This run uses the IHP SG13G2 PDK with a modified .lib file. The gates' delay, capacitance and power values were changed, so the results differ from those of the original IHP SG13G2. The other PDK files (.lef, .gds, wire RC) are unchanged.

[src/rtl/mem_arbiter_if.sv]
// rtl/mem_arbiter_if.sv - requester and memory-side signal bundle for mem_arbiter
// slave = arbiter side, master = requesters plus memory environment.
interface mem_arbiter_if;
   logic        i_req_i;
   logic        i_we_i;
   logic [3:0]  i_be_i;
   logic [31:0] i_addr_i;
   logic [31:0] i_wdata_i;
   logic [31:0] i_rdata_o;
   logic        i_ready_o;

   logic        d_req_i;
   logic        d_we_i;
   logic [3:0]  d_be_i;
   logic [31:0] d_addr_i;
   logic [31:0] d_wdata_i;
   logic [31:0] d_rdata_o;
   logic        d_ready_o;

   logic        mem_req_o;
   logic        mem_we_o;
   logic [3:0]  mem_be_o;
   logic [31:0] mem_addr_o;
   logic [31:0] mem_wdata_o;
   logic [31:0] mem_rdata_i;
   logic        mem_ready_i;

   logic        busy_o;

   modport slave (
      input  i_req_i, i_we_i, i_be_i, i_addr_i, i_wdata_i,
      output i_rdata_o, i_ready_o,
      input  d_req_i, d_we_i, d_be_i, d_addr_i, d_wdata_i,
      output d_rdata_o, d_ready_o,
      output mem_req_o, mem_we_o, mem_be_o, mem_addr_o, mem_wdata_o,
      input  mem_rdata_i, mem_ready_i,
      output busy_o
   );

   modport master (
      output i_req_i, i_we_i, i_be_i, i_addr_i, i_wdata_i,
      input  i_rdata_o, i_ready_o,
      output d_req_i, d_we_i, d_be_i, d_addr_i, d_wdata_i,
      input  d_rdata_o, d_ready_o,
      input  mem_req_o, mem_we_o, mem_be_o, mem_addr_o, mem_wdata_o,
      output mem_rdata_i, mem_ready_i,
      input  busy_o
   );
endinterface

[src/rtl/mem_arbiter.sv]
// rtl/mem_arbiter.sv - two-port (instruction/data) arbiter onto one memory port, IDLE/ISSUE/RESP
// Optional ARB_ROUND_ROBIN_EN: alternate ties; otherwise the data port wins ties.
module mem_arbiter (
   input logic          clk_i,
   input logic          rst_ni,
   mem_arbiter_if.slave bus
);
   typedef enum logic [1:0] {IDLE, ISSUE, RESP} state_t;

   state_t      state;
   logic        gnt_d;
   logic        busy_q;
   logic        mem_req_q;
   logic        mem_we_q;
   logic [3:0]  mem_be_q;
   logic [31:0] mem_addr_q;
   logic [31:0] mem_wdata_q;
   logic        i_ready_q;
   logic        d_ready_q;
   logic        i_rd_q;
   logic        d_rd_q;
   logic        win_d;

`ifdef ARB_ROUND_ROBIN_EN
   logic prio_d;
   assign win_d = bus.d_req_i & (~bus.i_req_i | prio_d);
`else
   assign win_d = bus.d_req_i;
`endif

   always_ff @(posedge clk_i) begin
      if (!rst_ni) begin
         state       <= IDLE;
         gnt_d       <= 1'b0;
         busy_q      <= 1'b0;
         mem_req_q   <= 1'b0;
         mem_we_q    <= 1'b0;
         mem_be_q    <= 4'b0;
         mem_addr_q  <= 32'b0;
         mem_wdata_q <= 32'b0;
         i_ready_q   <= 1'b0;
         d_ready_q   <= 1'b0;
         i_rd_q      <= 1'b0;
         d_rd_q      <= 1'b0;
`ifdef ARB_ROUND_ROBIN_EN
         prio_d      <= 1'b1;
`endif
      end else begin
         i_ready_q <= 1'b0;
         d_ready_q <= 1'b0;
         i_rd_q    <= 1'b0;
         d_rd_q    <= 1'b0;
         case (state)
            IDLE: begin
               if (bus.i_req_i || bus.d_req_i) begin
                  state       <= ISSUE;
                  busy_q      <= 1'b1;
                  mem_req_q   <= 1'b1;
                  gnt_d       <= win_d;
                  mem_we_q    <= win_d ? bus.d_we_i    : bus.i_we_i;
                  mem_be_q    <= win_d ? bus.d_be_i    : bus.i_be_i;
                  mem_addr_q  <= win_d ? bus.d_addr_i  : bus.i_addr_i;
                  mem_wdata_q <= win_d ? bus.d_wdata_i : bus.i_wdata_i;
               end
            end
            ISSUE: begin
               if (bus.mem_ready_i) begin
                  state     <= RESP;
                  mem_req_q <= 1'b0;
                  d_ready_q <= gnt_d;
                  i_ready_q <= ~gnt_d;
                  // read-data steering flags line up with the memory's one-cycle read latency
                  d_rd_q    <= gnt_d & ~mem_we_q;
                  i_rd_q    <= ~gnt_d & ~mem_we_q;
`ifdef ARB_ROUND_ROBIN_EN
                  prio_d    <= ~gnt_d;
`endif
               end
            end
            RESP: begin
               state       <= IDLE;
               busy_q      <= 1'b0;
               gnt_d       <= 1'b0;
               mem_we_q    <= 1'b0;
               mem_be_q    <= 4'b0;
               mem_addr_q  <= 32'b0;
               mem_wdata_q <= 32'b0;
            end
            default: begin
               state <= IDLE;
            end
         endcase
      end
   end

   assign bus.busy_o      = busy_q;
   assign bus.mem_req_o   = mem_req_q;
   assign bus.mem_we_o    = mem_we_q;
   assign bus.mem_be_o    = mem_be_q;
   assign bus.mem_addr_o  = mem_addr_q;
   assign bus.mem_wdata_o = mem_wdata_q;
   assign bus.i_ready_o   = i_ready_q;
   assign bus.d_ready_o   = d_ready_q;
   assign bus.i_rdata_o   = i_rd_q ? bus.mem_rdata_i : 32'b0;
   assign bus.d_rdata_o   = d_rd_q ? bus.mem_rdata_i : 32'b0;
endmodule

[src/flat_wrapper.sv]
// flat-port wrapper written by rule: the top's interface ports become plain ports
module mem_arbiter_flat 
  (clk_i, rst_ni, bus_i_req_i, bus_i_we_i, bus_i_be_i, bus_i_addr_i, bus_i_wdata_i, bus_i_rdata_o, bus_i_ready_o, bus_d_req_i, bus_d_we_i, bus_d_be_i, bus_d_addr_i, bus_d_wdata_i, bus_d_rdata_o, bus_d_ready_o, bus_mem_req_o, bus_mem_we_o, bus_mem_be_o, bus_mem_addr_o, bus_mem_wdata_o, bus_mem_rdata_i, bus_mem_ready_i, bus_busy_o);
  mem_arbiter_if bus_i ();
  input logic clk_i;
  input logic rst_ni;
  input wire logic [$bits(bus_i.i_req_i)-1:0] bus_i_req_i;
  input wire logic [$bits(bus_i.i_we_i)-1:0] bus_i_we_i;
  input wire logic [$bits(bus_i.i_be_i)-1:0] bus_i_be_i;
  input wire logic [$bits(bus_i.i_addr_i)-1:0] bus_i_addr_i;
  input wire logic [$bits(bus_i.i_wdata_i)-1:0] bus_i_wdata_i;
  output wire logic [$bits(bus_i.i_rdata_o)-1:0] bus_i_rdata_o;
  output wire logic [$bits(bus_i.i_ready_o)-1:0] bus_i_ready_o;
  input wire logic [$bits(bus_i.d_req_i)-1:0] bus_d_req_i;
  input wire logic [$bits(bus_i.d_we_i)-1:0] bus_d_we_i;
  input wire logic [$bits(bus_i.d_be_i)-1:0] bus_d_be_i;
  input wire logic [$bits(bus_i.d_addr_i)-1:0] bus_d_addr_i;
  input wire logic [$bits(bus_i.d_wdata_i)-1:0] bus_d_wdata_i;
  output wire logic [$bits(bus_i.d_rdata_o)-1:0] bus_d_rdata_o;
  output wire logic [$bits(bus_i.d_ready_o)-1:0] bus_d_ready_o;
  output wire logic [$bits(bus_i.mem_req_o)-1:0] bus_mem_req_o;
  output wire logic [$bits(bus_i.mem_we_o)-1:0] bus_mem_we_o;
  output wire logic [$bits(bus_i.mem_be_o)-1:0] bus_mem_be_o;
  output wire logic [$bits(bus_i.mem_addr_o)-1:0] bus_mem_addr_o;
  output wire logic [$bits(bus_i.mem_wdata_o)-1:0] bus_mem_wdata_o;
  input wire logic [$bits(bus_i.mem_rdata_i)-1:0] bus_mem_rdata_i;
  input wire logic [$bits(bus_i.mem_ready_i)-1:0] bus_mem_ready_i;
  output wire logic [$bits(bus_i.busy_o)-1:0] bus_busy_o;
  assign bus_i.i_req_i = bus_i_req_i;
  assign bus_i.i_we_i = bus_i_we_i;
  assign bus_i.i_be_i = bus_i_be_i;
  assign bus_i.i_addr_i = bus_i_addr_i;
  assign bus_i.i_wdata_i = bus_i_wdata_i;
  assign bus_i_rdata_o = bus_i.i_rdata_o;
  assign bus_i_ready_o = bus_i.i_ready_o;
  assign bus_i.d_req_i = bus_d_req_i;
  assign bus_i.d_we_i = bus_d_we_i;
  assign bus_i.d_be_i = bus_d_be_i;
  assign bus_i.d_addr_i = bus_d_addr_i;
  assign bus_i.d_wdata_i = bus_d_wdata_i;
  assign bus_d_rdata_o = bus_i.d_rdata_o;
  assign bus_d_ready_o = bus_i.d_ready_o;
  assign bus_mem_req_o = bus_i.mem_req_o;
  assign bus_mem_we_o = bus_i.mem_we_o;
  assign bus_mem_be_o = bus_i.mem_be_o;
  assign bus_mem_addr_o = bus_i.mem_addr_o;
  assign bus_mem_wdata_o = bus_i.mem_wdata_o;
  assign bus_i.mem_rdata_i = bus_mem_rdata_i;
  assign bus_i.mem_ready_i = bus_mem_ready_i;
  assign bus_busy_o = bus_i.busy_o;
  mem_arbiter u_core (.clk_i(clk_i), .rst_ni(rst_ni), .bus(bus_i));
endmodule
[config.mk]
export PLATFORM = ihp-sg13g2
export DESIGN_NAME = mem_arbiter_flat
export DESIGN_NICKNAME = d
export VERILOG_FILES = /design/src/rtl/mem_arbiter_if.sv /design/src/rtl/mem_arbiter.sv /design/src/flat_wrapper.sv
export SDC_FILE = /design/constraint.sdc
export NUM_CORES = 1
export LEC_CHECK = 0
export ABC_AREA = 1
export BUFFER_PORTS_ARGS = -buffer_cell sg13g2_buf_1
export CORE_ASPECT_RATIO = 2
export CORE_MARGIN = 18
export CORE_UTILIZATION = 45
export CTS_CLUSTER_SIZE = 4
export DETAILED_ROUTE_END_ITERATION = 12
export HOLD_SLACK_MARGIN = 0.05
export LIB_FILES = /design/modified/sg13g2_stdcell_typ_1p20V_25C.lib
export PLACE_DENSITY = 0.8
export SETUP_SLACK_MARGIN = 0.5
export SLEW_MARGIN = 20
export SYNTH_ARGS = -nofsm -noshare
export SYNTH_HDL_FRONTEND = slang
export SYNTH_SLANG_ARGS = --single-unit
export TNS_END_PERCENT = 100
[constraint.sdc]
create_clock -name clk_i -period 0.9 [get_ports clk_i]
set_clock_uncertainty 0.1 [all_clocks]
set_input_delay 0.18 -clock clk_i [delete_from_list [all_inputs] [get_ports clk_i]]
set_output_delay 0.18 -clock clk_i [all_outputs]
set_load 0.02 [all_outputs]
[ihp-sg13g2_excerpts/config.mk]
# From ihp-sg13g2/config.mk (excerpt)
# The design's config.mk overrides what is set with ?=.
export DONT_USE_CELLS += \
sg13g2_lgcp_1 \
sg13g2_sighold \
sg13g2_slgcp_1 \
sg13g2_dfrbp_2
export CORE_MARGIN ?= 17.5
export PLACE_DENSITY ?= 0.65
export MIN_ROUTING_LAYER    ?= Metal2
export MAX_ROUTING_LAYER    ?= Metal5
[ihp-sg13g2_excerpts/tech.lef]
# From ihp-sg13g2/lef/sg13g2_tech.lef (excerpt)
LAYER Metal2
  TYPE ROUTING ;
  DIRECTION VERTICAL ;
  PITCH 0.48 ;
  WIDTH 0.20 ;
END Metal2
LAYER Metal3
  TYPE ROUTING ;
  DIRECTION HORIZONTAL ;
  PITCH 0.42 ;
  WIDTH 0.20 ;
END Metal3
LAYER Metal4
  TYPE ROUTING ;
  DIRECTION VERTICAL ;
  PITCH 0.48 ;
  WIDTH 0.20 ;
END Metal4
LAYER Metal5
  TYPE ROUTING ;
  DIRECTION HORIZONTAL ;
  PITCH 0.42 ;
  WIDTH 0.20 ;
END Metal5
# From ihp-sg13g2/lef/sg13g2_stdcell.lef (excerpt)
SITE CoreSite
  CLASS CORE ;
  SIZE 0.48 BY 3.78 ;
END CoreSite
[ihp-sg13g2_excerpts/setRC.tcl]
# From ihp-sg13g2/setRC.tcl (excerpt)
# Resistance in kohm and capacitance in pF, per um of wire. Final timing uses extracted values instead.
set_layer_rc -layer Metal2 -resistance 2.53519E-03 -capacitance 1.69121E-04
set_layer_rc -layer Metal3 -resistance 1.54329E-03 -capacitance 1.82832E-04
set_layer_rc -layer Metal4 -resistance 6.31424E-04 -capacitance 1.66454E-04
set_layer_rc -layer Metal5 -resistance 6.84051E-04 -capacitance 8.57431E-05
set_wire_rc -signal -resistance 2.07259E-03 -capacitance 1.73072E-04
set_wire_rc -clock -resistance 2.48603E-03 -capacitance 1.44812E-04
[ihp-sg13g2_excerpts/modified/cells.lib]
/* modified .lib (not the original values) */
/* An excerpt, not the whole library; the values are the modified ones that the flow read. Cells:
   for some kinds of gate, the type with the most total area after synthesis (run 1). Some cells of
   the worst setup path after layout (run 1) are included. Delay tables are given for some arcs of
   that path, cut to the rows and columns near its slews and loads. Further tables are examples,
   with their first few index points only. Other cells, attributes and tables are omitted. */
/* /design/modified/sg13g2_stdcell_typ_1p20V_25C.lib (modified) */
library (sg13g2_stdcell_typ_1p20V_25C) {
  delay_model : table_lookup;
  capacitive_load_unit (1,pf);
  leakage_power_unit : "1pW";
  time_unit : "1ns";
  voltage_unit : "1V";
  nom_voltage : 1.2;
  power_lut_template (POWER_7x7ds1) {
    variable_1 : input_transition_time;
    variable_2 : total_output_net_capacitance;
  }
  lu_table_template (TIMING_DELAY_7x7ds1) {
    variable_1 : input_net_transition;
    variable_2 : total_output_net_capacitance;
  }
  power_lut_template (passive_POWER_7x1ds1) {
    variable_1 : input_transition_time;
  }
  cell (sg13g2_a21oi_2) {
    area : 14.5152;
    cell_leakage_power : 412.103;
    pin (Y) {
      direction : "output";
      function : "!((A1*A2)+B1)";
      timing () {
        related_pin : "A1";
        timing_sense : negative_unate;
        timing_type : combinational;
        cell_rise (TIMING_DELAY_7x7ds1) {
          index_1 ("0.0186, 0.0966");
          index_2 ("0.001, 0.0468");
          values ( \
            "0.0461043, 0.192802", \
            "0.0726817, 0.227764" \
          );
        }
      }
    }
    pin (A1) {
      direction : "input";
      capacitance : 0.00523174;
    }
    pin (A2) {
      direction : "input";
      capacitance : 0.00547225;
    }
    pin (B1) {
      direction : "input";
      capacitance : 0.0050761;
    }
  }
  cell (sg13g2_and2_1) {
    area : 9.072;
    cell_leakage_power : 138.986;
    pin (X) {
      direction : "output";
      function : "(A*B)";
      timing () {
        related_pin : "A";
        timing_sense : positive_unate;
        timing_type : combinational;
        cell_rise (TIMING_DELAY_7x7ds1) {
          index_1 ("0.0186, 0.0966, 0.174");
          index_2 ("0.001, 0.0234, 0.039");
          values ( \
            "0.0424304, 0.0864525, 0.114422", \
            "0.0630318, 0.107677, 0.135598", \
            "0.076551, 0.121725, 0.149791" \
          );
        }
      }
      internal_power () {
        related_pin : "B";
        rise_power (POWER_7x7ds1) {
          index_1 ("0.0186, 0.0966");
          index_2 ("0.001, 0.0234, 0.039");
          values ( \
            "0.00762843, 0.00802133, 0.00802362", \
            "0.00738776, 0.00773947, 0.00783351" \
          );
        }
      }
    }
    pin (A) {
      direction : "input";
      capacitance : 0.00294937;
    }
    pin (B) {
      direction : "input";
      capacitance : 0.0029419;
    }
  }
  cell (sg13g2_buf_16) {
    area : 45.36;
    cell_leakage_power : 1787.15;
    pin (X) {
      direction : "output";
      function : "A";
      timing () {
        related_pin : "A";
        timing_sense : positive_unate;
        timing_type : combinational;
        cell_fall (TIMING_DELAY_7x7ds1) {
          index_1 ("0.0186, 0.0966");
          index_2 ("0.001, 0.3744, 0.624");
          values ( \
            "0.0530232, 0.10883, 0.138862", \
            "0.0841319, 0.141026, 0.170984" \
          );
        }
      }
    }
    pin (A) {
      direction : "input";
      capacitance : 0.0167089;
    }
  }
  cell (sg13g2_buf_8) {
    area : 23.5872;
    pin (X) {
      direction : "output";
      function : "A";
      timing () {
        related_pin : "A";
        timing_sense : positive_unate;
        timing_type : combinational;
        cell_rise (TIMING_DELAY_7x7ds1) {
          index_1 ("0.0186, 0.0966");
          index_2 ("0.001, 0.1872");
          values ( \
            "0.0469311, 0.108117", \
            "0.0786899, 0.140864" \
          );
        }
      }
    }
    pin (A) {
      direction : "input";
      capacitance : 0.00839446;
    }
  }
  cell (sg13g2_dfrbpq_1) {
    area : 48.9888;
    cell_leakage_power : 592.199;
    pin (Q) {
      direction : "output";
      function : "IQ";
    }
    pin (CLK) {
      direction : "input";
      capacitance : 0.00357289;
      internal_power () {
        rise_power (passive_POWER_7x1ds1) {
          index_1 ("0.0186, 0.0966, 0.174");
          values ( \
            "0.00961072, 0.00927463, 0.0092976" \
          );
        }
      }
    }
    pin (D) {
      direction : "input";
      capacitance : 0.00183131;
    }
    pin (RESET_B) {
      direction : "input";
      capacitance : 0.00656179;
    }
    ff (IQ,IQN) {
      clear : "RESET_B'";
      clocked_on : "CLK";
      next_state : "D";
    }
  }
  cell (sg13g2_dfrbpq_2) {
    area : 50.8032;
    pin (Q) {
      direction : "output";
      function : "IQ";
      timing () {
        related_pin : "CLK";
        timing_sense : non_unate;
        timing_type : rising_edge;
        cell_rise (TIMING_DELAY_7x7ds1) {
          index_1 ("0.0186, 0.0966, 0.174");
          index_2 ("0.001, 0.0468, 0.078");
          values ( \
            "0.182552, 0.260777, 0.308256", \
            "0.223481, 0.301696, 0.349139", \
            "0.251479, 0.329677, 0.377076" \
          );
        }
      }
    }
    pin (CLK) {
      direction : "input";
      capacitance : 0.00358499;
    }
    pin (D) {
      direction : "input";
      capacitance : 0.00183603;
    }
    pin (RESET_B) {
      direction : "input";
      capacitance : 0.00661863;
    }
    ff (IQ,IQN) {
      clear : "RESET_B'";
      clocked_on : "CLK";
      next_state : "D";
    }
  }
  cell (sg13g2_inv_1) {
    area : 5.4432;
    cell_leakage_power : 83.7943;
    pin (Y) {
      direction : "output";
      function : "!(A)";
    }
    pin (A) {
      direction : "input";
      capacitance : 0.00372769;
    }
  }
  cell (sg13g2_inv_4) {
    area : 10.8864;
    pin (Y) {
      direction : "output";
      function : "!(A)";
      timing () {
        related_pin : "A";
        timing_sense : negative_unate;
        timing_type : combinational;
        cell_fall (TIMING_DELAY_7x7ds1) {
          index_1 ("0.0186, 0.0966");
          index_2 ("0.001, 0.0936");
          values ( \
            "0.0146381, 0.0649029", \
            "0.0287823, 0.105909" \
          );
        }
      }
    }
    pin (A) {
      direction : "input";
      capacitance : 0.0145874;
    }
  }
  cell (sg13g2_nand2b_2) {
    area : 14.5152;
    cell_leakage_power : 372.195;
    pin (Y) {
      direction : "output";
      function : "!(!A_N*B)";
      timing () {
        related_pin : "A_N";
        timing_sense : positive_unate;
        timing_type : combinational;
        cell_rise (TIMING_DELAY_7x7ds1) {
          index_1 ("0.0186, 0.0966");
          index_2 ("0.001, 0.0468, 0.078");
          values ( \
            "0.0549993, 0.110346, 0.145613", \
            "0.0869243, 0.14278, 0.178065" \
          );
        }
      }
    }
    pin (A_N) {
      direction : "input";
      capacitance : 0.00217768;
    }
    pin (B) {
      direction : "input";
      capacitance : 0.0055595;
    }
  }
  cell (sg13g2_nor2_2) {
    area : 10.8864;
    cell_leakage_power : 276.988;
    pin (Y) {
      direction : "output";
      function : "!(A+B)";
      timing () {
        related_pin : "B";
        timing_sense : negative_unate;
        timing_type : combinational;
        cell_rise (TIMING_DELAY_7x7ds1) {
          index_1 ("0.0186, 0.0966");
          index_2 ("0.001, 0.0234");
          values ( \
            "0.0192578, 0.0615767", \
            "0.0319826, 0.08261" \
          );
        }
      }
      internal_power () {
        related_pin : "B";
        rise_power (POWER_7x7ds1) {
          index_1 ("0.0186, 0.0966");
          index_2 ("0.001, 0.0234");
          values ( \
            "0.00400735, 0.00476955", \
            "0.00396182, 0.00423324" \
          );
        }
      }
    }
    pin (A) {
      direction : "input";
      capacitance : 0.00771842;
    }
    pin (B) {
      direction : "input";
      capacitance : 0.00745375;
    }
  }
  cell (sg13g2_tiehi) {
    area : 7.2576;
    cell_leakage_power : 55.7435;
    pin (L_HI) {
      direction : "output";
      function : "1";
    }
  }
}
The following results are with the modified .lib, not the original.
# Cells and area after synthesis (run 1), for the excerpt's cell types
[synth_cell_usage]
columns = ["cell", "count", "total_area_um2"]
rows = [
  ["dfrbpq_1", 78, 3821.1],
  ["nor2_2", 135, 1469.7],
  ["and2_1", 69, 626.0],
  ["buf_16", 10, 453.6],
  ["buf_8", 13, 306.6],
  ["inv_1", 40, 217.7],
  ["a21oi_2", 1, 14.5],
  ["nand2b_2", 1, 14.5],
  ["tiehi", 1, 7.3],
  ["other types (11)", 387, 3523.6],
  ["all cells", 735, 10454.6],
]

# Slew, load and delay along the final worst setup path (run 1)
# Loads are pin plus wire capacitance. Wire resistance can move a delay away from a plain table lookup.
[layout_path_start]
path_type = "register to output"
launch_clk_at_ns = 0.2408
[layout_path_arcs]
columns = ["cell", "arc", "edges", "input_wire_delay_ns", "input_transition_ns", "load_pF", "cell_delay_ns", "out_arrival_ns"]
rows = [
  ["dfrbpq_2", "CLK to Q", "rise to rise", 0.0000, 0.0241, 0.0182, 0.2147, 0.4554],
  ["inv_4", "A to Y", "rise to fall", 0.0003, 0.0540, 0.0651, 0.0637, 0.5195],
  ["buf_16", "A to X", "fall to fall", 0.0006, 0.0567, 0.0843, 0.0792, 0.5993],
  ["nor2_2", "B to Y", "fall to rise", 0.0044, 0.0279, 0.0231, 0.0632, 0.6669],
  ["buf_8", "A to X", "rise to rise", 0.0007, 0.0695, 0.0274, 0.0763, 0.7438],
]
[layout_path_end]
arrival_time_ns = 0.7444
t_required_ns = 0.6200
path_slack_ns = -0.1244

The following results are with the modified .lib, not the original.
==> results.json, run 1 <==
{
  "synth_warnings": 1,
  "most_area_hungry_cell_type_in_the_yosys_netlist": "sg13g2_dfrbpq_1",
  "critical_path_data_arrival_time_ps": 740,
  "crit_family": "buffers and inverters",
  "final_core_utilization_pct": 81.79,
  "synth_cell_types": 20,
  "boundaryPins": 312,
  "die_x_um": 143.8,
  "grt_remaining_overflow": 0,
  "setup_repair_after_global_routing_missed_its_margin": "true",
  "clk_transition_reported_paths_ps": 20,
  "drt-vias-per-instance": 4.986,
  "die-height_um": 251.6,
  "detail_route.drc_violations": 0,
  "timing.final.setup_violations": 64,
  "cpMaxStageDelayCell": "sg13g2_dfrbpq_2",
  "clock_tree.htree_level_count": 4,
  "mostFrequentLayoutCells": "283 x sg13g2_buf_1, 206 x sg13g2_nor2_2, 176 x sg13g2_buf_8",
  "metal4WireLength_mm": 2.321,
  "outcome": "finished with violations",
  "post_detailed_placement_half_perimeter_wirelength_mm": 21.83,
  "post_synth_inst_count": 735,
  "max_stage_delay_ps": 210,
  "worstSkewPairLatency_ps": 240,
  "drt_first_pass_iters": 5,
  "critical_path_class": "reg2out",
  "report.final.hold_viol_count": 0,
  "drv_cap": 0,
  "initial_utilization_pct": 45.93,
  "wire_length_of_the_first_global_routing_pass_mm": 47.94,
  "synth_top_cell_area_share_pct": 36.55,
  "fmax_mhz": 976.2,
  "antenna_violating_nets_post_route": 0,
  "post_synth_instance_area_mm2": 0.01045,
  "layout_commonest_cell": "sg13g2_buf_1",
  "grt_util_all_layers_pct": 12.18,
  "finalSetupTns_ps": -6484,
  "cp_max_fo": 8,
  "grt_max_degree": 17,
  "drv_fanout": 1,
  "grt_pass1_vias": 6181,
  "setup.worst_path.end_class": "primary output",
  "power.leakage_nw": 644.9,
  "post_synth.cell_area_avg_um2": 14.22,
  "core_mm2": 0.02276,
  "final_layout_size_suffix_gt1_share_pct": 47.15,
  "hold_path.class": "in2reg",
  "drt_first_iter_violations": 432,
  "tritoncts_clock_tree": "built",
  "timing.final.crit_share_pct": 113.8,
  "root_buffer_cell": "sg13g2_buf_8",
  "area.sequential_mm2": 0.003961,
  "p_per_area_mw_per_mm2": 696.9,
  "port_buffers": 311,
  "wl_per_cell_um": 27.54,
  "failed_checks": "max-fanout violations, negative setup slack",
  "final_max_slew_viol_count": 0,
  "seq_area_frac_synth_pct": 36.55,
  "multiInputGateArea_mm2": 0.005748,
  "gp_congestion": 0.6006,
  "synth.ff_latch_count": 78,
  "routed-via-count": 6377,
  "rows": 56,
  "timing.final.crit_period_ps": 1024,
  "finalWorstSetupSlack_ps": -124.4,
  "clock_sink_count": 78,
  "crit_chain": "inv_4, buf_16, nor2_2, buf_8",
  "wl_metal2_mm": 18.43,
  "yosys-top-cells-area": "sg13g2_dfrbpq_1 37%, sg13g2_nor2_2 14%, sg13g2_nor2b_1 13%, sg13g2_nor2_1 9.9%, sg13g2_nor2b_2 8.1%",
  "power.ir.vdd_worst_v": 0.01462,
  "cts_buf_count": 17,
  "slew_at_the_pin_closest_to_its_max_slew_limit_ps": 169.8,
  "critPathRequiredTime_ps": 620,
  "floorplan.die_area_mm2": 0.03617,
  "wire_length_after_detailed_routing_mm": 35.23,
  "timing.critical_path.from_type": "flop",
  "antenna_cells_inserted": 0,
  "critical_path.n_buffers_inverters": 3,
  "synthToLayoutAreaGrowth_pct": 78.06,
  "cts.path.max_buffers": 2,
  "dr_wl_metal3_mm": 14.47,
  "num-fill-cells": 750,
  "relSlewSlack_pct": 93.23,
  "final_nets": 1451,
  "grt_antenna_before_repair": 0,
  "taps": 0
}
[cells by family (layout without fill, tap and decap cells)]
group	after synthesis	count (layout)	synth area share, %
other	1	78	0.06942
AO/OA/AOI/OAI	1	1	0.1388
flip-flops	78	78	36.55
buffers and inverters	86	553	11.56
AND/OR/NAND/NOR	569	569	51.68
[per-stage QoR]
step / std cells / hold slack [ps] / area, um2 / setup WS [ps] / power (mW)
final: 1279 / 78.24 / 18620 / -124.4 / 12.97
after global routing: 1279 / 37.30 / 18620 / -153.4 / 13.40
after CTS: 1246 / 62.74 / 18160 / -88.53 / 12.72
after detailed placement: 1162 / 186.0 / 13990 / -146.7 / 6.962
after global placement: 1161 / 186.0 / 13990 / -53.07 / 6.923
after floorplan: 812 / 172.8 / 11560 / 109.2 / 6.372
[sequential cells by signal (all words and copies together) (netlist names)]
register	count
u_core.bus.busy_o	1
u_core.bus.d_ready_o	1
u_core.bus.i_ready_o	1
u_core.bus.mem_addr_o	32
u_core.bus.mem_be_o	4
u_core.bus.mem_req_o	1
u_core.bus.mem_wdata_o	32
u_core.bus.mem_we_o	1
u_core.d_rd_q	1
u_core.gnt_d	1
u_core.i_rd_q	1
u_core.state	2
[cell usage after synthesis]
cell type	count
sg13g2_buf_1	12
sg13g2_nor3_2	1
sg13g2_nor3_1	3
sg13g2_buf_8	13
sg13g2_tiehi	1
sg13g2_buf_2	3
sg13g2_nand2b_2	1
sg13g2_nor2_2	135
sg13g2_buf_16	10
sg13g2_a21oi_2	1
sg13g2_dfrbpq_1	78
sg13g2_inv_1	40
sg13g2_nand2_1	1
sg13g2_nor2_1	143
sg13g2_nand3_1	1
sg13g2_nor2b_2	67
sg13g2_nand2_2	1
sg13g2_buf_4	8
sg13g2_and2_1	69
sg13g2_nor2b_1	147
[repair_timing]
action | CTS | global route
gates resized for setup | 347 | 23
hold buffers | 0 | 0
hold endpoints to repair | 0 | 0
endpoints found under the setup margin | 215 | 215
setup buffers | 62 | 33
pin swaps | 13 | 16
[tightest hold or removal path: stages]
cell	delay [ps]
sg13g2_buf_1	40
sg13g2_inv_1	50
sg13g2_nand3_1	50
sg13g2_a21oi_2	60
[path summary, 6_finish.rpt]
check | to | slack (ps) | depth (start not counted) | from
worst min-delay path | u_core.state[0] | 80 | 4 | bus_mem_ready_i
worst max register to register | u_core.bus.mem_addr_o[27] | 0 | 7 | u_core.state[1]
worst min register to register | u_core.i_rd_q | 220 | 1 | u_core.gnt_d
worst max-delay path | bus_i_rdata_o[1] | -120 | 4 | u_core.i_rd_q
[layer usage]
layer | global-route usage, % | up-vias | part of all wire, %
Metal2 | 32.25 | 2833 | 52
Metal5 | 0 | - | 0.026
Metal1 | - | 3233 | -
Metal3 | 17.20 | 305 | 41
Metal4 | 0.8247 | 6 | 6.6
[where the power goes]
group	switching [mW]	internal (mW)	total, mW
clock	1.28	3.36	4.64
combinational	1.50	2.26	3.76
sequential	0.140	4.43	4.57
total	2.92	10.1	13.0
[layout make-up]
type / count / area share (%)
flip-flops and latches: 78 / 21.28
multi-input cells: 570 / 30.88
clock inverters: 2 / 0.05848
repair buffers: 491 / 39.36
inverters: 40 / 1.248
tie cells: 78 / 3.041
clock buffers: 20 / 4.142
Power figures use the tool's default switching activity.
==> inputs of run 2 (changes only) <==
ABC_AREA = 0   (was 1)
CORE_UTILIZATION = 41   (was 45)
PLACE_DENSITY = 0.79   (was 0.8)
The following results are with the modified .lib, not the original.
==> run 2 against run 1 <==
The flow still finishes with violations (max-fanout violations, negative setup slack). Combinational power decreased by 15%. Hold slack improved by 8.8 ps. Utilization increased by 7.2 points. Clock power increased by 0.9%. Sequential cell count unchanged. Register-to-register slack got worse by 130 ps. Wire length increased by 0.60%. Design area decreased by 7.1%. Sequential share of layout area increased by 1.6 points. Largest power group unchanged.
==> results.json, run 2 <==
{
  "outcome": "finished with violations",
  "failed_checks": "max-fanout violations, negative setup slack",
  "finalSetupTns_ps": -8973,
  "initial_utilization_pct": 41.82,
  "post_detailed_placement_half_perimeter_wirelength_mm": 21.26,
  "post_synth_inst_count": 498,
  "power_mw": 12.51,
  "cp_max_fo": 8,
  "grt_remaining_overflow": 0,
  "relSlewSlack_pct": 93.59,
  "wl_per_cell_um": 32.73,
  "synth_most_common_cell": "sg13g2_dfrbpq_1",
  "clock_sink_count": 78,
  "worstSkewPairLatency_ps": 240,
  "port_buffers": 311,
  "final_layout_size_suffix_gt1_share_pct": 37.12,
  "synth_cell_types": 22,
  "final_nets": 1255,
  "timing.final.crit_period_ps": 1030,
  "routed-via-count": 6178,
  "tritoncts_clock_tree": "built",
  "drt-vias-per-instance": 5.705,
  "synth_warnings": 1,
  "p_per_area_mw_per_mm2": 723.5,
  "multiInputGateArea_mm2": 0.003567,
  "num-fill-cells": 496,
  "die-height_um": 235.1,
  "fmax_mhz": 970.8,
  "grt_pass1_vias": 5649,
  "setup.worst_path.end_class": "flop",
  "detail_route.drc_violations": 0,
  "report.final.hold_viol_count": 0,
  "gp_congestion": 0.5851,
  "setup_repair_after_global_routing_missed_its_margin": "true",
  "cts_buf_count": 17,
  "seq_area_frac_synth_pct": 47.01,
  "critical_path.n_buffers_inverters": 4,
  "drt_first_iter_violations": 541,
  "power.leakage_nw": 489.8,
  "cts.path.max_buffers": 2,
  "floorplan.die_area_mm2": 0.03187,
  "wire_length_of_the_first_global_routing_pass_mm": 45.67,
  "synth.ff_latch_count": 78,
  "slew_at_the_pin_closest_to_its_max_slew_limit_ps": 160.8,
  "grt_util_all_layers_pct": 13.44,
  "taps": 0,
  "hold_path.class": "in2reg",
  "post_dp_cell_area_mm2": 0.01196,
  "synth_top_cell_area_share_pct": 47.01,
  "post_synth.cell_area_avg_um2": 16.32,
  "cpMaxStageDelayCell": "sg13g2_dfrbpq_2",
  "grt_antenna_before_repair": 0,
  "crit_family": "buffers and inverters",
  "root_buffer_cell": "sg13g2_buf_8",
  "core_mm2": 0.01944,
  "crit_chain": "nor2b_2, a22oi_1, buf_4, buf_8, buf_16, buf_16, o21ai_1",
  "path_common_cell": "sg13g2_buf_16",
  "grt_max_degree": 17,
  "synth_top_flop_cell": "sg13g2_dfrbpq_1",
  "critical_path_class": "reg2reg",
  "post_synth_instance_area_mm2": 0.008129,
  "yosys-top-cells-area": "sg13g2_dfrbpq_1 47%, sg13g2_mux2_1 15%, sg13g2_nand4_1 9.2%, sg13g2_o21ai_1 8.1%, sg13g2_and2_1 7.1%",
  "layout_commonest_cell": "sg13g2_buf_1",
  "rows": 52,
  "finish.instance_area_mm2": 0.01729,
  "area.sequential_mm2": 0.003959,
  "wire_length_after_detailed_routing_mm": 35.44,
  "critical_path_data_arrival_time_ps": 990,
  "timing.final.crit_share_pct": 114.5,
  "synthTopCellsByCount": "78 x sg13g2_dfrbpq_1, 74 x sg13g2_inv_1, 73 x sg13g2_o21ai_1, 69 x sg13g2_mux2_1, 69 x sg13g2_nand4_1",
  "most_area_hungry_cell_type_in_the_yosys_netlist": "sg13g2_dfrbpq_1",
  "timing.critical_path.from_type": "flop",
  "power.ir.vdd_worst_v": 0.01626,
  "finalWorstSetupSlack_ps": -130.1,
  "final_max_slew_viol_count": 0,
  "antenna_cells_inserted": 0,
  "timing.final.setup_violations": 133,
  "drv_cap": 0,
  "max_stage_delay_ps": 200,
  "boundaryPins": 312,
  "clk_transition_reported_paths_ps": 20,
  "die_x_um": 135.6,
  "drv_fanout": 1,
  "mostFrequentLayoutCells": "304 x sg13g2_buf_1, 188 x sg13g2_buf_8, 78 x sg13g2_tiehi",
  "critPathRequiredTime_ps": 860,
  "clock_tree.htree_level_count": 4,
  "antenna_violating_nets_post_route": 0,
  "drt_first_pass_iters": 5,
  "synthToLayoutAreaGrowth_pct": 112.7
}
-- run 2: changes by cell type after synthesis, sizes merged, moves of 2 or more --
cell,previous run,this run
nor3,4,2
nor2,278,4
inv,40,75
o21ai,0,73
nor2b,214,3
a21oi,1,4
buf,46,50
nand4,0,69
mux2,0,69
and2,69,64
-- run 2: path summary, 6_finish.rpt --
path                                             endpoint                      start  depth (start not counted)  slack [ps]
worst max-delay path            u_core.bus.mem_addr_o[29]            u_core.state[1]                          7        -130
worst min-delay path            u_core.bus.mem_wdata_o[4]           bus_i_wdata_i[4]                          4          90
worst max register to register  u_core.bus.mem_addr_o[29]            u_core.state[1]                          7        -130
worst min register to register  u_core.bus.mem_addr_o[22]  u_core.bus.mem_addr_o[22]                          2         230
-- run 2: final cells by class --
cell class | count | share of cell area (%)
repair buffers | 536 | 46.27
clock buffers | 20 | 4.460
tie cells | 78 | 3.274
flip-flops and latches | 78 | 22.90
inverters | 75 | 2.403
multi-input cells | 294 | 20.63
clock inverters | 2 | 0.06296
-- run 2: routing by layer --
metal,wire length [um],track usage [%]
Metal3,13390,17.78
Metal2,18250,36.40
Metal4,3793,1.654
Metal5,4,0
-- run 2: cells by family (layout without fill, tap and decap cells) --
logic type | count (synthesis) | count (layout) | synth area share [%]
AND/OR/NAND/NOR | 147 | 147 | 17.88
multiplexers | 69 | 69 | 15.40
other | 1 | 78 | 0.08929
flip-flops | 78 | 78 | 47.01
buffers and inverters | 125 | 633 | 10.89
AO/OA/AOI/OAI | 78 | 78 | 8.727
-- run 2: report_power, final --
part / switching (mW) / internal (mW)
clock: 1.32 / 3.36
sequential: 0.161 / 4.48
combinational: 1.15 / 2.04
total: 2.63 / 9.88
-- run 2: metrics by stage --
step,setup slack [ps],util (%),cells,hold slack [ps]
2_1_floorplan,34.49,-,575,167.4
3_3_place_gp,-121.6,61.56,938,182.9
3_5_place_dp,-166.2,61.56,938,187.3
4_1_cts,-113.0,84.90,1037,68.50
5_1_grt,-166.7,88.97,1083,54.53
6_report,-130.1,88.97,1083,87.04
-- run 2: what timing repair did --
| action | CTS | global route |
|---|---|---|
| endpoints found under the hold margin | 0 | 0 |
| setup buffers | 77 | 46 |
| setup endpoints to repair | 215 | 215 |
| gates cloned | 0 | 0 |
| resized for setup | 410 | 29 |
| hold buffers | 0 | 0 |
| pin swaps | 54 | 17 |
-- run 2: worst min-delay path: cells and delay by family --
family          cells  cell delay (ps)
compound gates      1               40
buf+inv             1               40
mux                 1               90
simple gates        1               40
==> inputs of run 3 (changes only) <==
BUFFER_PORTS_ARGS = -buffer_cell sg13g2_buf_4   (was -buffer_cell sg13g2_buf_1)
The following results are with the modified .lib, not the original.
==> run 3 against run 2 <==
The flow still finishes with violations (max-fanout violations, negative setup slack). Global-route usage up 0.50 points. Register-to-register slack got worse by 140 ps. Hold slack worse by 56 ps. Sequential power barely moved.
==> results.json, run 3 (same netlist as run 2, synthesis figures left out) <==
{
  "power.leakage_nw": 480.1,
  "power.ir.vdd_worst_v": 0.01065,
  "rows": 52,
  "timing.critical_path.from_type": "flop",
  "grt_util_all_layers_pct": 13.94,
  "cts_buf_count": 17,
  "r2r_setup_slack_ps": -270,
  "area.sequential_mm2": 0.003963,
  "layout_commonest_cell": "sg13g2_buf_8",
  "hold_path.startpoint": "rst_ni",
  "relSlewSlack_pct": 89.76,
  "report.final.hold_viol_count": 0,
  "path_common_cell": "sg13g2_buf_8",
  "critical_path_data_arrival_time_ps": 1110,
  "detail_route.drc_violations": 0,
  "die-height_um": 235.1,
  "p_per_area_mw_per_mm2": 706.8,
  "crit_family": "compound AO/OA/AOI/OAI gates",
  "timing.reg2reg.worst_path_depth": 6,
  "wire_length_of_the_first_global_routing_pass_mm": 47.13,
  "routed-via-count": 6612,
  "final_nets": 1257,
  "hold_path.class": "in2reg",
  "boundaryPins": 312,
  "crit_chain": "nor2b_2, a22oi_1, buf_2, buf_8, buf_8, o21ai_1",
  "grt_pass1_vias": 5663,
  "antenna_violating_nets_post_route": 0,
  "fmax_mhz": 853.9,
  "clock_tree.htree_level_count": 4,
  "finalWorstSetupSlack_ps": -271.2,
  "dp_slack_ps": -112.6,
  "dr_wl_metal3_mm": 14.84,
  "port_buffers": 311,
  "num-fill-cells": 381,
  "die_x_um": 135.6,
  "taps": 0,
  "grt_max_degree": 17,
  "cts.path.max_buffers": 2,
  "mostFrequentLayoutCells": "190 x sg13g2_buf_8, 176 x sg13g2_buf_4, 136 x sg13g2_buf_1",
  "setup_repair_after_global_routing_missed_its_margin": "true",
  "tritoncts_clock_tree": "built",
  "drt_first_pass_iters": 5,
  "gp_congestion": 0.5836,
  "drv_cap": 0,
  "multiInputGateArea_mm2": 0.003569,
  "slew_at_the_pin_closest_to_its_max_slew_limit_ps": 256.6,
  "grt_antenna_before_repair": 0,
  "cpMaxStageDelayCell": "sg13g2_o21ai_1",
  "worstHoldEndpoint": "u_core.bus.busy_o",
  "root_buffer_cell": "sg13g2_buf_8",
  "wl_metal2_mm": 20.64,
  "timing.final.crit_share_pct": 130.1,
  "antenna_cells_inserted": 0,
  "terminus_of_the_critical_flop_to_flop_path": "u_core.bus.mem_we_o",
  "max_stage_delay_ps": 220,
  "wl_per_cell_um": 36.85,
  "critical_path.n_buffers_inverters": 3,
  "timing.final.crit_period_ps": 1171,
  "post_detailed_placement_half_perimeter_wirelength_mm": 23.16,
  "drt-vias-per-instance": 6.094,
  "grt_remaining_overflow": 0,
  "clk_transition_reported_paths_ps": 30,
  "core_mm2": 0.01944,
  "cp_max_fo": 5,
  "power_mw": 12.86,
  "final_layout_size_suffix_gt1_share_pct": 53.00,
  "drt_first_iter_violations": 701,
  "timing.final.setup_violations": 133,
  "setup.worst_path.end_class": "flop",
  "synthToLayoutAreaGrowth_pct": 123.8,
  "worstSkewPairLatency_ps": 240,
  "drv_fanout": 1,
  "outcome": "finished with violations",
  "floorplan.die_area_mm2": 0.03187,
  "reg2reg_from": "u_core.state[1]",
  "min_path_cells": 3,
  "clock_sink_count": 78,
  "wire_length_after_detailed_routing_mm": 39.99,
  "critical_path_class": "reg2reg",
  "initial_utilization_pct": 41.82,
  "final_max_slew_viol_count": 0,
  "critPathRequiredTime_ps": 830,
  "metal4WireLength_mm": 4.472,
  "failed_checks": "max-fanout violations, negative setup slack"
}
-- run 3: changes by cell type in the layout (fill, tap and decap cells not counted), sizes merged --
cell  previous run  this run
buf            556       558
-- run 3: worst max path at each step --
stage | from | endpoint | slack [ps] | cells after the start
after global placement | rst_ni | u_core.bus.mem_addr_o[25] | -80 | 6
after global routing | u_core.state[1] | u_core.bus.mem_we_o | -300 | 7
after floorplan | rst_ni | u_core.bus.mem_addr_o[17] | 30 | 7
final | u_core.state[1] | u_core.bus.mem_we_o | -270 | 6
after CTS | u_core.i_rd_q | bus_i_rdata_o[2] | -120 | 4
after detailed placement | rst_ni | u_core.bus.mem_wdata_o[27] | -110 | 6
-- run 3: tightest hold or removal path: stages --
cell and delay, ps:
sg13g2_buf_4 60, sg13g2_o21ai_1 60, sg13g2_nor2_1 30
-- run 3: final cells by class --
type | count | share of cell area (%)
Multi-Input combinational cell | 294 | 19.62
Sequential cell | 78 | 21.79
Clock buffer | 20 | 4.239
Timing Repair Buffer | 538 | 48.85
Inverter | 75 | 2.334
Tie cell | 78 | 3.112
Clock inverter | 2 | 0.05985
-- run 3: power by group --
| group | total [mW] | switching (mW) | internal [mW] |
|---|---|---|---|
| combinational | 3.45 | 1.22 | 2.23 |
| clock | 4.75 | 1.38 | 3.36 |
| sequential | 4.66 | 0.175 | 4.48 |
| total | 12.9 | 2.78 | 10.1 |
-- run 3: through the flow --
| step | utilization [%] | hold slack [ps] | std cells | instance area [um2] | setup TNS, ps |
|---|---|---|---|---|---|
| 2_1_floorplan | - | 167.4 | 575 | 9237 | 0 |
| 3_3_place_gp | 73.11 | 184.5 | 928 | 14210 | -4023 |
| 3_5_place_dp | 73.11 | 193.3 | 928 | 14210 | -5178 |
| 4_1_cts | 88.24 | 1.635 | 1020 | 17150 | -6434 |
| 5_1_grt | 93.59 | 24.75 | 1085 | 18190 | -21550 |
| 6_report | 93.59 | 31.44 | 1085 | 18190 | -15590 |
-- run 3: per-layer routing --
metal,vias up,global-route usage (%),part of all wire [%]
Metal1,2859,-,-
Metal2,3200,38.08,52
Metal3,544,18.27,37
Metal4,9,1.596,11
Metal5,-,0,0.10
-- run 3: repair_timing --
| item | CTS | global route |
|---|---|---|
| gates resized for setup | 180 | 58 |
| pin swaps | 8 | 39 |
| hold endpoints to repair | 3 | 8 |
| setup endpoints to repair | 215 | 215 |
| setup buffers | 70 | 65 |
